## src/rtl/neuron_dot_product_seq_pkg.sv

```systemverilog
// Shared definitions for the sequential neuron dot-product block.
// Contents: geometry/format parameters, FSM state encoding, saturation
// result type and the saturate() helper used by the datapath.
package neuron_dot_product_seq_pkg;

  localparam int N_IN      = 28;
  localparam int ADDR_W    = 5;
  localparam int DATA_W    = 16;
  localparam int FRAC_BITS = 8;
  localparam int ACC_W     = 40;

  localparam logic [1:0] ST_IDLE   = 2'd0;
  localparam logic [1:0] ST_FETCH  = 2'd1;
  localparam logic [1:0] ST_FINISH = 2'd2;

  // Largest / smallest DATA_W values, sign-extended to accumulator width.
  localparam logic signed [ACC_W-1:0] SAT_MAX =
    {{(ACC_W-DATA_W+1){1'b0}}, {(DATA_W-1){1'b1}}};
  localparam logic signed [ACC_W-1:0] SAT_MIN =
    {{(ACC_W-DATA_W+1){1'b1}}, {(DATA_W-1){1'b0}}};

  typedef struct packed {
    logic              sat;
    logic [DATA_W-1:0] y;
  } sat_res_t;

  // Clamp a wide signed value into DATA_W, flagging when clamping occurred.
  function automatic sat_res_t saturate(input logic signed [ACC_W-1:0] v);
    sat_res_t res;
    if (v > SAT_MAX) begin
      res.sat = 1'b1;
      res.y   = SAT_MAX[DATA_W-1:0];
    end else if (v < SAT_MIN) begin
      res.sat = 1'b1;
      res.y   = SAT_MIN[DATA_W-1:0];
    end else begin
      res.sat = 1'b0;
      res.y   = v[DATA_W-1:0];
    end
    return res;
  endfunction

endpackage

```

## src/rtl/neuron_dot_product_seq_if.sv

```systemverilog
// Bus bundle between the neuron and its environment: start/bias control,
// the weight BRAM and activation buffer read ports, and the result.
// Modports: slave = neuron, master = environment (memories + controller).
interface neuron_dot_product_seq_if;
  import neuron_dot_product_seq_pkg::*;

  logic              START;
  logic [DATA_W-1:0] BIAS;
  logic [ADDR_W-1:0] W_ADDR;
  logic              W_EN;
  logic              W_WE;
  logic [DATA_W-1:0] W_DO;
  logic [ADDR_W-1:0] X_ADDR;
  logic              X_EN;
  logic [DATA_W-1:0] X_DO;
  logic              BUSY;
  logic              DONE;
  logic [DATA_W-1:0] Y;
  logic              SAT;

  modport slave (
    input  START, BIAS, W_DO, X_DO,
    output W_ADDR, W_EN, W_WE, X_ADDR, X_EN, BUSY, DONE, Y, SAT
  );

  modport master (
    output START, BIAS, W_DO, X_DO,
    input  W_ADDR, W_EN, W_WE, X_ADDR, X_EN, BUSY, DONE, Y, SAT
  );
endinterface

```

## src/rtl/neuron_dot_product_seq_mac_dp.sv

```systemverilog
// neuron_mac_dp: signed MAC datapath of the neuron.
// Ports: clk, rst_n (async active-low); load_i/bias_i preload the
// accumulator with the bias; acc_en_i adds w_i*x_i; fin_i rescales,
// saturates (optionally ReLUs) and registers the result on y_o/sat_o.
// Optional feature macro: NEURON_RELU_EN (negative results forced to 0).
module neuron_mac_dp
  import neuron_dot_product_seq_pkg::*;
(
  input  logic              clk,
  input  logic              rst_n,
  input  logic              load_i,
  input  logic [DATA_W-1:0] bias_i,
  input  logic              acc_en_i,
  input  logic              fin_i,
  input  logic [DATA_W-1:0] w_i,
  input  logic [DATA_W-1:0] x_i,
  output logic [DATA_W-1:0] y_o,
  output logic              sat_o
);

  logic signed [ACC_W-1:0]    acc_q, acc_d;
  logic        [DATA_W-1:0]   y_q, y_d;
  logic                       sat_q, sat_d;
  logic signed [2*DATA_W-1:0] w_ext_s, x_ext_s, prod_s;
  logic signed [ACC_W-1:0]    prod_ext_s, shr_s;
  sat_res_t                   sat_res_s;
  logic        [DATA_W-1:0]   y_post_s;

  // Operands widened first so the product is computed at full width.
  assign w_ext_s    = {{DATA_W{w_i[DATA_W-1]}}, w_i};
  assign x_ext_s    = {{DATA_W{x_i[DATA_W-1]}}, x_i};
  assign prod_s     = w_ext_s * x_ext_s;
  assign prod_ext_s = {{(ACC_W-2*DATA_W){prod_s[2*DATA_W-1]}}, prod_s};
  // Arithmetic shift: truncation toward -inf.
  assign shr_s      = acc_q >>> FRAC_BITS;
  assign sat_res_s  = saturate(shr_s);

  // Accumulator and result next-state logic.
  always_comb begin
    acc_d = acc_q;
    y_d   = y_q;
    sat_d = sat_q;
    // Bias is aligned to the product's 2*FRAC_BITS fractional point.
    if (load_i) begin
      acc_d = {{(ACC_W-DATA_W-FRAC_BITS){bias_i[DATA_W-1]}}, bias_i, {FRAC_BITS{1'b0}}};
    end else if (acc_en_i) begin
      acc_d = acc_q + prod_ext_s;
    end else begin
      acc_d = acc_q;
    end
`ifdef NEURON_RELU_EN
    if (sat_res_s.y[DATA_W-1]) begin
      y_post_s = {DATA_W{1'b0}};
    end else begin
      y_post_s = sat_res_s.y;
    end
`else
    y_post_s = sat_res_s.y;
`endif
    // SAT reflects clamping before any ReLU.
    if (fin_i) begin
      y_d   = y_post_s;
      sat_d = sat_res_s.sat;
    end else begin
      y_d   = y_q;
      sat_d = sat_q;
    end
  end

  // Datapath registers.
  always_ff @(posedge clk or negedge rst_n) begin
    if (!rst_n) begin
      acc_q <= {ACC_W{1'b0}};
      y_q   <= {DATA_W{1'b0}};
      sat_q <= 1'b0;
    end else begin
      acc_q <= acc_d;
      y_q   <= y_d;
      sat_q <= sat_d;
    end
  end

  assign y_o   = y_q;
  assign sat_o = sat_q;

endmodule

```

## src/rtl/neuron_dot_product_seq.sv

```systemverilog
// neuron_dot_product_seq: sequential signed fixed-point dot product of one
// neuron (weights x activations + bias), rescaled and saturated.
// Ports: CLK, RST_N (async active-low), bus (slave modport): START/BIAS
// in, weight/activation read ports (1-cycle latency, falling-edge read),
// BUSY/DONE status and Y/SAT result.
// Optional feature macro: NEURON_RELU_EN (see neuron_mac_dp).
module neuron_dot_product_seq
  import neuron_dot_product_seq_pkg::*;
(
  input  logic                         CLK,
  input  logic                         RST_N,
  neuron_dot_product_seq_if.slave      bus
);

  localparam logic [ADDR_W-1:0] LAST_ADDR = ADDR_W'(N_IN - 1);

  logic [1:0]        state_q, state_d;
  logic [ADDR_W-1:0] addr_q, addr_d;
  logic              en_q, en_d;
  logic              vld_q, vld_d;
  logic              busy_q, busy_d;
  logic              done_q, done_d;
  logic              load_s, acc_en_s, fin_s;

  assign load_s   = (state_q == ST_IDLE) && bus.START;
  // vld_q marks that the address issued on the previous edge returns data now.
  assign acc_en_s = (state_q == ST_FETCH) && vld_q;
  assign fin_s    = (state_q == ST_FINISH);

  // FSM and address counter next-state logic.
  always_comb begin
    state_d = state_q;
    addr_d  = addr_q;
    en_d    = en_q;
    vld_d   = vld_q;
    busy_d  = busy_q;
    done_d  = 1'b0;
    case (state_q)
      ST_IDLE: begin
        if (bus.START) begin
          state_d = ST_FETCH;
          addr_d  = {ADDR_W{1'b0}};
          en_d    = 1'b1;
          vld_d   = 1'b1;
          busy_d  = 1'b1;
        end else begin
          state_d = ST_IDLE;
        end
      end
      ST_FETCH: begin
        // Address holds at the last entry once the sweep ends.
        if (addr_q == LAST_ADDR) begin
          en_d    = 1'b0;
          vld_d   = 1'b0;
          state_d = ST_FINISH;
        end else begin
          addr_d  = addr_q + ADDR_W'(1);
        end
      end
      ST_FINISH: begin
        done_d  = 1'b1;
        busy_d  = 1'b0;
        state_d = ST_IDLE;
      end
      default: begin
        state_d = ST_IDLE;
        en_d    = 1'b0;
        vld_d   = 1'b0;
        busy_d  = 1'b0;
      end
    endcase
  end

  // Control registers.
  always_ff @(posedge CLK or negedge RST_N) begin
    if (!RST_N) begin
      state_q <= ST_IDLE;
      addr_q  <= {ADDR_W{1'b0}};
      en_q    <= 1'b0;
      vld_q   <= 1'b0;
      busy_q  <= 1'b0;
      done_q  <= 1'b0;
    end else begin
      state_q <= state_d;
      addr_q  <= addr_d;
      en_q    <= en_d;
      vld_q   <= vld_d;
      busy_q  <= busy_d;
      done_q  <= done_d;
    end
  end

  neuron_mac_dp u_mac_dp (
    .clk      (CLK),
    .rst_n    (RST_N),
    .load_i   (load_s),
    .bias_i   (bus.BIAS),
    .acc_en_i (acc_en_s),
    .fin_i    (fin_s),
    .w_i      (bus.W_DO),
    .x_i      (bus.X_DO),
    .y_o      (bus.Y),
    .sat_o    (bus.SAT)
  );

  // Weight and activation buffers are swept in lockstep.
  assign bus.W_ADDR = addr_q;
  assign bus.W_EN   = en_q;
  assign bus.W_WE   = 1'b0;
  assign bus.X_ADDR = addr_q;
  assign bus.X_EN   = en_q;
  assign bus.BUSY   = busy_q;
  assign bus.DONE   = done_q;

endmodule

```

## src/flat_wrapper.sv

```systemverilog
// flat-port wrapper written by rule: the top's interface ports become plain ports
module neuron_dot_product_seq_flat import neuron_dot_product_seq_pkg::*;
  (CLK, RST_N, bus_START, bus_BIAS, bus_W_DO, bus_X_DO, bus_W_ADDR, bus_W_EN, bus_W_WE, bus_X_ADDR, bus_X_EN, bus_BUSY, bus_DONE, bus_Y, bus_SAT);
  neuron_dot_product_seq_if bus_i ();
  input  logic CLK;
  input  logic RST_N;
  input wire logic [$bits(bus_i.START)-1:0] bus_START;
  input wire logic [$bits(bus_i.BIAS)-1:0] bus_BIAS;
  input wire logic [$bits(bus_i.W_DO)-1:0] bus_W_DO;
  input wire logic [$bits(bus_i.X_DO)-1:0] bus_X_DO;
  output wire logic [$bits(bus_i.W_ADDR)-1:0] bus_W_ADDR;
  output wire logic [$bits(bus_i.W_EN)-1:0] bus_W_EN;
  output wire logic [$bits(bus_i.W_WE)-1:0] bus_W_WE;
  output wire logic [$bits(bus_i.X_ADDR)-1:0] bus_X_ADDR;
  output wire logic [$bits(bus_i.X_EN)-1:0] bus_X_EN;
  output wire logic [$bits(bus_i.BUSY)-1:0] bus_BUSY;
  output wire logic [$bits(bus_i.DONE)-1:0] bus_DONE;
  output wire logic [$bits(bus_i.Y)-1:0] bus_Y;
  output wire logic [$bits(bus_i.SAT)-1:0] bus_SAT;
  assign bus_i.START = bus_START;
  assign bus_i.BIAS = bus_BIAS;
  assign bus_i.W_DO = bus_W_DO;
  assign bus_i.X_DO = bus_X_DO;
  assign bus_W_ADDR = bus_i.W_ADDR;
  assign bus_W_EN = bus_i.W_EN;
  assign bus_W_WE = bus_i.W_WE;
  assign bus_X_ADDR = bus_i.X_ADDR;
  assign bus_X_EN = bus_i.X_EN;
  assign bus_BUSY = bus_i.BUSY;
  assign bus_DONE = bus_i.DONE;
  assign bus_Y = bus_i.Y;
  assign bus_SAT = bus_i.SAT;
  neuron_dot_product_seq u_core (.CLK(CLK), .RST_N(RST_N), .bus(bus_i));
endmodule
```

## config.mk

```make
export PLATFORM = ihp-sg13g2
export DESIGN_NAME = neuron_dot_product_seq_flat
export DESIGN_NICKNAME = d
export VERILOG_FILES = /design/src/rtl/neuron_dot_product_seq_pkg.sv /design/src/rtl/neuron_dot_product_seq_if.sv /design/src/rtl/neuron_dot_product_seq_mac_dp.sv /design/src/rtl/neuron_dot_product_seq.sv /design/src/flat_wrapper.sv
export SDC_FILE = /design/constraint.sdc
export NUM_CORES = 1
export LEC_CHECK = 0
export BUFFER_PORTS_ARGS = -buffer_cell sg13g2_buf_2
export CAP_MARGIN = 20
export CELL_PAD_IN_SITES_DETAIL_PLACEMENT = 2
export CELL_PAD_IN_SITES_GLOBAL_PLACEMENT = 2
export CORE_MARGIN = 30
export CORE_UTILIZATION = 35
export CTS_CLUSTER_DIAMETER = 200
export DETAILED_ROUTE_END_ITERATION = 8
export PLACE_DENSITY = 0.89
export SYNTH_ARGS = -nofsm -noshare
export SYNTH_HDL_FRONTEND = slang
export SYNTH_SLANG_ARGS = --single-unit
```

## constraint.sdc

```tcl
create_clock -name CLK -period 4 [get_ports CLK]
set_input_delay 0 -clock CLK [delete_from_list [all_inputs] [get_ports CLK]]
set_output_delay 0 -clock CLK [all_outputs]
set_load 0.02 [all_outputs]
```

==> key figures, run 1 <==
Clock tree
  • Root buf cell: buf_16
  • Sink Count: 67
  • Setup Fix Bufs, Post-CTS: 325
  • Clk buf depth: 2
  • Total CTS buffers: 17
  • H-tree depth: 4
  • Cts-stage hold buffer count: 15
  • Post-CTS sizing: about 270

Run status
  • Err: [ERROR DPL-0033] detailed placement checks failed during check placement.
  • Fail Step: clock tree synthesis
  • Status: did not finish

Floorplan
  • I/O pin count: 83
  • Die span in x: 403 um
  • FP Rows: 90
  • Chip Height: 403 um
  • Initial core utilization: 35.3%

Placed design
  • Port Buf Inserts: 81
  • Placer Congestion: 0.493
  • DP HPWL: 168000 um
  • Cells after DPL: 4783

Logic synthesis
  • Ys Warns: 1
  • Avg Cell Area, Syn: roughly 11 um2
  • Number of distinct library cells after synthesis: 39
  • Flops & latches, synth: 67
  • Mapped Area: slightly above 40000 um2
  • Cells after Synth: 3818
  • Post-Syn Nets: 3869
  • Sequential share of the synthesized area: 7.98%
## kinds of logic after synthesis
logic type             synth area share (%)
AO/OA/AOI/OAI                          23.5
buffers and inverters                  13.1
AND/OR/NAND/NOR                        32.0
XOR/XNOR                               22.0
other                                0.0176
multiplexers                           1.37
flip-flops                             7.98
## per-stage QoR
stage | setup TNS, ns | setup WS (ns) | util (%) | instance area (um2)
after detailed placement | -20.08 | -1.84 | 41.3 | 48100
after global placement | -3.42 | -0.578 | 41.3 | 48100
after floorplan | 0 | 0.00331 | - | 41200
## synthesized netlist by cell type
| cell type | number | area [um2] |
|---|---|---|
| nand2_1 | 548 | 3980 |
| xnor2_1 | 459 | 6660 |
| o21ai_1 | 453 | 4110 |
| buf_1 | 308 | 2240 |
| nor2_1 | 295 | 2140 |
| a21oi_1 | 250 | 2270 |
| xor2_1 | 165 | 2400 |
| a22oi_1 | 106 | 1150 |
| nand2b_1 | 104 | 943 |
| nand3_1 | 98 | 889 |
| inv_1 | 96 | 523 |
| and2_1 | 94 | 853 |
| a21o_1 | 93 | 1180 |
| nand4_1 | 81 | 882 |
| buf_2 | 79 | 717 |
| nor2b_1 | 73 | 662 |
| dfrbpq_1 | 67 | 3280 |
| or2_1 | 67 | 608 |
| nor3_1 | 66 | 599 |
| a221oi_1 | 57 | 827 |
| buf_4 | 46 | 668 |
| buf_8 | 43 | 1010 |
| mux2_1 | 29 | 526 |
| and3_1 | 25 | 318 |
| nand3b_1 | 24 | 305 |
| or3_1 | 23 | 292 |
| and4_1 | 19 | 276 |
| nor4_1 | 16 | 174 |
| a21oi_2 | 8 | 116 |
| or4_1 | 7 | 102 |
| buf_16 | 5 | 227 |
| nand2_2 | 4 | 43.5 |
| nor4_2 | 3 | 65.3 |
| a21o_2 | 2 | 29.0 |
| and3_2 | 1 | 12.7 |
| mux4_1 | 1 | 38.1 |
| nor2_2 | 1 | 10.9 |
| nor2b_2 | 1 | 12.7 |
| tielo | 1 | 7.26 |
==> run 2, diff against run 1 <==
--- a/config.mk
+++ b/config.mk
@@ -7,13 +7,10 @@
 export LEC_CHECK = 0
 export BUFFER_PORTS_ARGS = -buffer_cell sg13g2_buf_2
 export CAP_MARGIN = 20
-export CELL_PAD_IN_SITES_DETAIL_PLACEMENT = 2
-export CELL_PAD_IN_SITES_GLOBAL_PLACEMENT = 2
 export CORE_MARGIN = 30
-export CORE_UTILIZATION = 35
-export CTS_CLUSTER_DIAMETER = 200
+export CORE_UTILIZATION = 20
 export DETAILED_ROUTE_END_ITERATION = 8
-export PLACE_DENSITY = 0.89
+export PLACE_DENSITY_LB_ADDON = 0.15
 export SYNTH_ARGS = -nofsm -noshare
 export SYNTH_HDL_FRONTEND = slang
 export SYNTH_SLANG_ARGS = --single-unit
==> constraint.sdc (replaced) <==
create_clock -name CLK -period 5.2 [get_ports CLK]
set_input_delay 0 -clock CLK [delete_from_list [all_inputs] [get_ports CLK]]
set_output_delay 0 -clock CLK [all_outputs]
set_load 0.02 [all_outputs]
==> key figures, run 2 <==
Clock tree
  • H-tree depth: 4
  • Total CTS buffers: 17
  • Worst-path clk slew: 0.02 ns
  • Clock latency on the worst-skew pair: 0.24 ns
  • Clk buf depth: 2
  • Root buf cell: buf_16
  • CTS tree: built
  • Sink Count: 67

Detailed routing
  • Residual DRC: 0
  • Routed length per placed instance: around 30 um
  • Vias per cell: slightly above 6
  • Total wire length: 113000 um
  • Pre-Repair DR Iteration Count: 5
  • DRT iter0 DRCs: 997
  • Routed Antenna Nets: 0
  • Vias post-DR: about 24000

Logic synthesis
  • Post-Syn Nets: 3869
  • Sequential share of the synthesized area: around 8%
  • Cell with the most instances after synthesis: nand2_1
  • Dominant cells by area after synthesis: xnor2_1 (16%), o21ai_1 (10%), nand2_1 (9.7%)
  • Post-synth top flop: dfrbpq_1
  • Number of distinct library cells after synthesis: 39
  • Top-area cell type share of the netlist area: approximately 16%
  • Avg Cell Area, Syn: 10.8 um2
  • Mapped Area: around 41000 um2
  • Area leader, netlist: xnor2_1
  • Synth top cells by count: nand2_1 (548), xnor2_1 (459), o21ai_1 (453), buf_1 (308), nor2_1 (295)
  • Flops & latches, synth: 67
  • Ys Warns: 1
  • Cells after Synth: 3818

Finish
  • Ant diodes: 0
  • Layout net count: 3932
  • Largest register FFs: 40
  • Largest Register: u_core.u_mac_dp.acc_q
  • Most frequent cells in the layout: nand2_1 (548), xnor2_1 (459), o21ai_1 (453)
  • Layout cell share with drive strength beyond 1: 4.68%
  • Number of fill cells: 15100
  • Area Growth Syn to Fin: 1.07%
  • Area of the multi-input gates: 32500 um2
  • Sequential Area: 3280 um2
  • Most common cell after layout, fill and taps aside: nand2_1

STA
  • Tmin final: 4.82 ns
  • F_max: 208 MHz
  • Slew headroom: 72.8%
  • Pins over their fanout limit: 1
  • Crit share post-route: between 90 and 100%
  • Hold Fails Final Rpt: 0
  • Clk_skew: between 0.04 and 0.05 ns
  • Fin. max-slew vios: 0
  • Tightest Pin Transition: 0.682 ns
  • WHS: 0.117 ns
  • Setup ws final: 0.382 ns
  • Setup_tns: 0 ns
  • Setup violators final: 0

Critical path
  • WP data arrival: 4.93 ns
  • Buffer and inverter count on the worst path: 6
  • Startpoint Class: input pin
  • WP data required: 5.31 ns
  • Crit Path Max Fanout: 8
  • Setup CP Type: input pin to register
  • Top delay family on crit path: compound AO/OA/AOI/OAI gates
  • Endpoint class of the critical path: register
  • Slowest stage cell, crit path: o21ai_1
  • Crit path top cell by count: o21ai_1
  • Slowest stage delay, CP: 0.26 ns

Run
  • Max cap viols: 0

Placed design
  • DP HPWL: 98500 um
  • Placer Congestion: 0.466
  • Port Buf Inserts: 81
  • Post-place setup slack: between 0.02 and 0.025 ns

Global route
  • Initial antenna violation count: 0
  • Global route total overflow: 0
  • Global-route wire length before repair: 171000 um
  • Largest net degree at the start of global routing: 17
  • All-layer global routing usage: between 5 and 6%
  • Vias in the first global route: 24500

Floorplan
  • Chip Height: 514 um
  • Initial core utilization: 20.2%
  • I/O pin count: 83
  • Die span in x: between 500 and 600 um
  • Core area: 204000 um2
  • Die area: 264000 um2
  • Tap Cells: 0
  • FP Rows: approximately 120

Run status
  • Status: finished, violations left
  • Failing checks: fanout limit

Hold path
  • Min-delay worst type: input pin to register
run 2: cell counts after synthesis:
No cell type changed its count.
run 2: repair_timing:
item,4_1_cts,5_1_grt
endpoints found under the setup margin,0,4
hold buffers,16,1
gates resized for setup,0,2
endpoints found under the hold margin,16,1
setup buffers,0,15
run 2: cells by family after synthesis:
logic type             synth area share (%)
AND/OR/NAND/NOR                        32.0
buffers and inverters                  13.1
multiplexers                           1.37
AO/OA/AOI/OAI                          23.5
XOR/XNOR                               22.0
other                                0.0176
flip-flops                             7.98
run 2: layout make-up:
type / count / share of cell area [%]
tie cells: 1 / 0.0175
multi-input cells: 3173 / 78.1
flip-flops and latches: 67 / 7.89
clock inverters: 13 / 0.170
inverters: 96 / 1.26
repair buffers: 525 / 10.7
clock buffers: 17 / 1.85
run 2: stage by stage:
step           instance area (um2)  utilization, %  instances
3_5_place_dp                 40300            19.8       3830
6_report                     41600            20.4       3892
4_1_cts                      41400            20.3       3876
2_1_floorplan                41100               -       3818
5_1_grt                      41600            20.4       3892
3_3_place_gp                 40300            19.8       3830
run 2: path summary, 6_finish.rpt:
path,startpoint,end,slack [ns],cells after the start
max,bus_W_DO[9],u_core.u_mac_dp.acc_q[39],0.38,36
min,bus_BIAS[15],u_core.u_mac_dp.acc_q[34],0.12,4
max reg2reg,u_core.u_mac_dp.acc_q[10],u_core.u_mac_dp.acc_q[39],0.48,33
min reg2reg,u_core.u_mac_dp.y_o[0],u_core.u_mac_dp.y_o[0],0.28,2
max in group asynchronous,RST_N,u_core.u_mac_dp.acc_q[17],3.98,5
min in group asynchronous,RST_N,u_core.u_mac_dp.acc_q[30],0.36,2
run 2: metal layers:
metal / global-route usage (%) / routed length (um) / vias to the layer above
Metal4: 0 / 1420 / 0
Metal3: 8.39 / 47200 / 279
Metal1: - / - / 12900
Metal5: 0 / 0 / -
Metal2: 13.8 / 64800 / 11100
run 2: tightest hold or removal path, stage by stage:
cell and delay, ns:
buf_2 0.06, and2_1 0.14, a21oi_1 0.07, o21ai_1 0.04
Power of run 2 is left out: the tool's default activity adds up to more than one toggle a clock period on the data nets, which glitch-free logic cannot reach.
==> run 3, diff against run 2 <==
--- a/config.mk
+++ b/config.mk
@@ -13,4 +13,5 @@
 export PLACE_DENSITY_LB_ADDON = 0.15
 export SYNTH_ARGS = -nofsm -noshare
 export SYNTH_HDL_FRONTEND = slang
+export SYNTH_HIERARCHICAL = 1
 export SYNTH_SLANG_ARGS = --single-unit
==> key figures, run 3 <==
Clock tree
  • Total CTS buffers: 17
  • H-tree depth: 4
  • Clk buf depth: 2
  • CTS tree: built
  • Clock latency on the worst-skew pair: between 0.2 and 0.25 ns
  • Root buf cell: buf_16
  • Worst-path clk slew: about 0.020 ns
  • Sink Count: 67

Critical path
  • Slowest stage cell, crit path: xnor2_1
  • Top delay family on crit path: compound AO/OA/AOI/OAI gates
  • WP data required: ~5.3 ns
  • Critical Path Start: bus_W_DO[12]
  • Crit Path Max Fanout: 8
  • Buffer and inverter count on the worst path: 4
  • WP data arrival: about 4.7 ns
  • Slowest stage delay, CP: 0.24 ns
  • Setup CP Type: input pin to register
  • Crit path top cell by count: o21ai_1
  • Reg2reg start: u_core/u_mac_dp/acc_q[15]
  • Endpoint class of the critical path: register
  • Startpoint Class: input pin

STA
  • Hold Fails Final Rpt: 0
  • Tmin final: 4.59 ns
  • Setup_tns: 0 ns
  • Pins over their fanout limit: 1
  • F_max: 218 MHz
  • Setup ws final: 0.613 ns
  • Clk_skew: 0.0117 ns
  • Slew headroom: around four fifths
  • Setup violators final: 0
  • Crit share post-route: 88.2%
  • Fin. max-slew vios: 0
  • Tightest Pin Transition: 0.540 ns
  • RSZ-0062 raised after global routing: no

Placed design
  • DP HPWL: 99700 um
  • Post-place setup slack: 0.173 ns
  • Port Buf Inserts: 81
  • Area post-placement: 37900 um2
  • Placer Congestion: 0.465
  • Cells after DPL: 3571

Finish
  • Layout cell share with drive strength beyond 1: 3.97%
  • Largest register FFs: 40
  • Most common cell after layout, fill and taps aside: nand2_1
  • Non-filler cells, final: 3623
  • Area Growth Syn to Fin: -0.338%
  • Most frequent cells in the layout: nand2_1 (495), xnor2_1 (475), o21ai_1 (415)
  • Design Area, Final: between 30000 and 40000 um2
  • Largest Register: u_core/u_mac_dp/acc_q
  • Layout net count: roughly 3700
  • Ant diodes: 0

Global route
  • Initial antenna violation count: 0
  • Global route total overflow: 0
  • Vias in the first global route: 23400
  • All-layer global routing usage: 5.79%
  • Largest net degree at the start of global routing: 17
  • Global-route wire length before repair: between 150000 and 200000 um

Detailed routing
  • Vias per cell: between 6 and 7
  • DRT iter0 DRCs: 1089
  • Routed Antenna Nets: 0
  • Residual DRC: 0
  • Routed length per placed instance: 31.7 um
  • Metal4 WL: 2240 um
  • Pre-Repair DR Iteration Count: 4
  • Total wire length: 115000 um
  • Metal3 Routed Length: slightly above 50000 um
  • Metal2 wire length: 61200 um
  • Vias post-DR: approximately 23000

Logic synthesis
  • Top-area cell type share of the netlist area: approximately 18%
  • Mapped Area: 39100 um2
  • Dominant cells by area after synthesis: xnor2_1 (18%), o21ai_1 (9.6%), nand2_1 (9.2%)
  • Cells after Synth: 3568
  • Sequential share of the synthesized area: under 10%
  • Flops & latches, synth: 67
  • Post-synth top flop: dfrbpq_1
  • Ys Warns: 5
  • Number of distinct library cells after synthesis: 40
  • Avg Cell Area, Syn: 11.0 um2
  • Cell with the most instances after synthesis: nand2_1
  • Synth top cells by count: nand2_1 (495), xnor2_1 (475), o21ai_1 (415), nor2_1 (273), buf_1 (240)
  • Area leader, netlist: xnor2_1
  • Post-Syn Nets: 3619

Floorplan
  • I/O pin count: 83
  • FP Rows: 116
  • Tap Cells: 0
  • Core area: 194000 um2
  • Die area: 252000 um2
  • Die span in x: 502 um
  • Chip Height: around 500 um
  • Initial core utilization: 20.2%

Run status
  • Failing checks: fanout limit
  • Status: finished, violations left

Hold path
  • Min-delay worst type: input pin to async pin

Run
  • Max cap viols: 0
run 3: cell count changes after synthesis, sizes merged, moves of 16 or more:
cell    delta
buf       -89
nand2     -54
o21ai     -38
inv       +30
a21oi     -26
nor2b     -26
nand2b    -23
nor2      -21
nor3      -21
xnor2     +16
run 3: area by class of cell:
class                           count  area, um2
Multi-Input combinational cell   2982      30800
Fill cell                       14400     155000
Clock inverter                     13       70.8
Sequential cell                    67       3280
Timing Repair Buffer              417       3370
Inverter                          126        688
Clock buffer                       17        771
Tie cell                            1       7.26
run 3: metrics by stage:
stage / hold slack (ns) / util, %
2_1_floorplan: 0.0970 / -
3_3_place_gp: 0.182 / 19.5
3_5_place_dp: 0.182 / 19.5
4_1_cts: 0.0341 / 20.1
5_1_grt: 0.0156 / 20.1
6_report: 0.0619 / 20.1
run 3: logic make-up after synthesis:
group / Yosys count / share of synthesized area (%)
simple gates: 1414 / 30.7
compound gates: 902 / 23.0
xor+xnor: 633 / 23.5
buf+inv: 518 / 12.9
flops: 67 / 8.39
mux: 33 / 1.53
other cells: 1 / 0.0185
run 3: worst paths after layout:
kind | slack [ns] | cells after the start | endpoint
setup reg to reg | 0.71 | 28 | u_core/u_mac_dp/acc_q[38]
setup / recovery | 0.61 | 32 | u_core/u_mac_dp/acc_q[38]
hold / removal | 0.06 | 1 | u_core/u_mac_dp/acc_q[21]
hold reg to reg | 0.29 | 2 | u_core/u_mac_dp/y_o[5]
max in group asynchronous | 4.26 | 4 | u_core/u_mac_dp/acc_q[1]
min in group CLK | 0.07 | 3 | u_core/u_mac_dp/acc_q[33]
run 3: what timing repair did:
action / in CTS / in global routing
endpoints found under the hold margin: 16 / 0
setup buffers: 0 / 6
hold buffers: 16 / 0
endpoints found under the setup margin: 0 / 2
resized for setup: 0 / 0
run 3: per-layer routing:
metal,part of all wire (%),GRT usage (%)
Metal5,0,0
Metal4,1.9,0.0460
Metal2,53,13.9
Metal3,45,9.56
Power of run 3 is left out for the same reason.
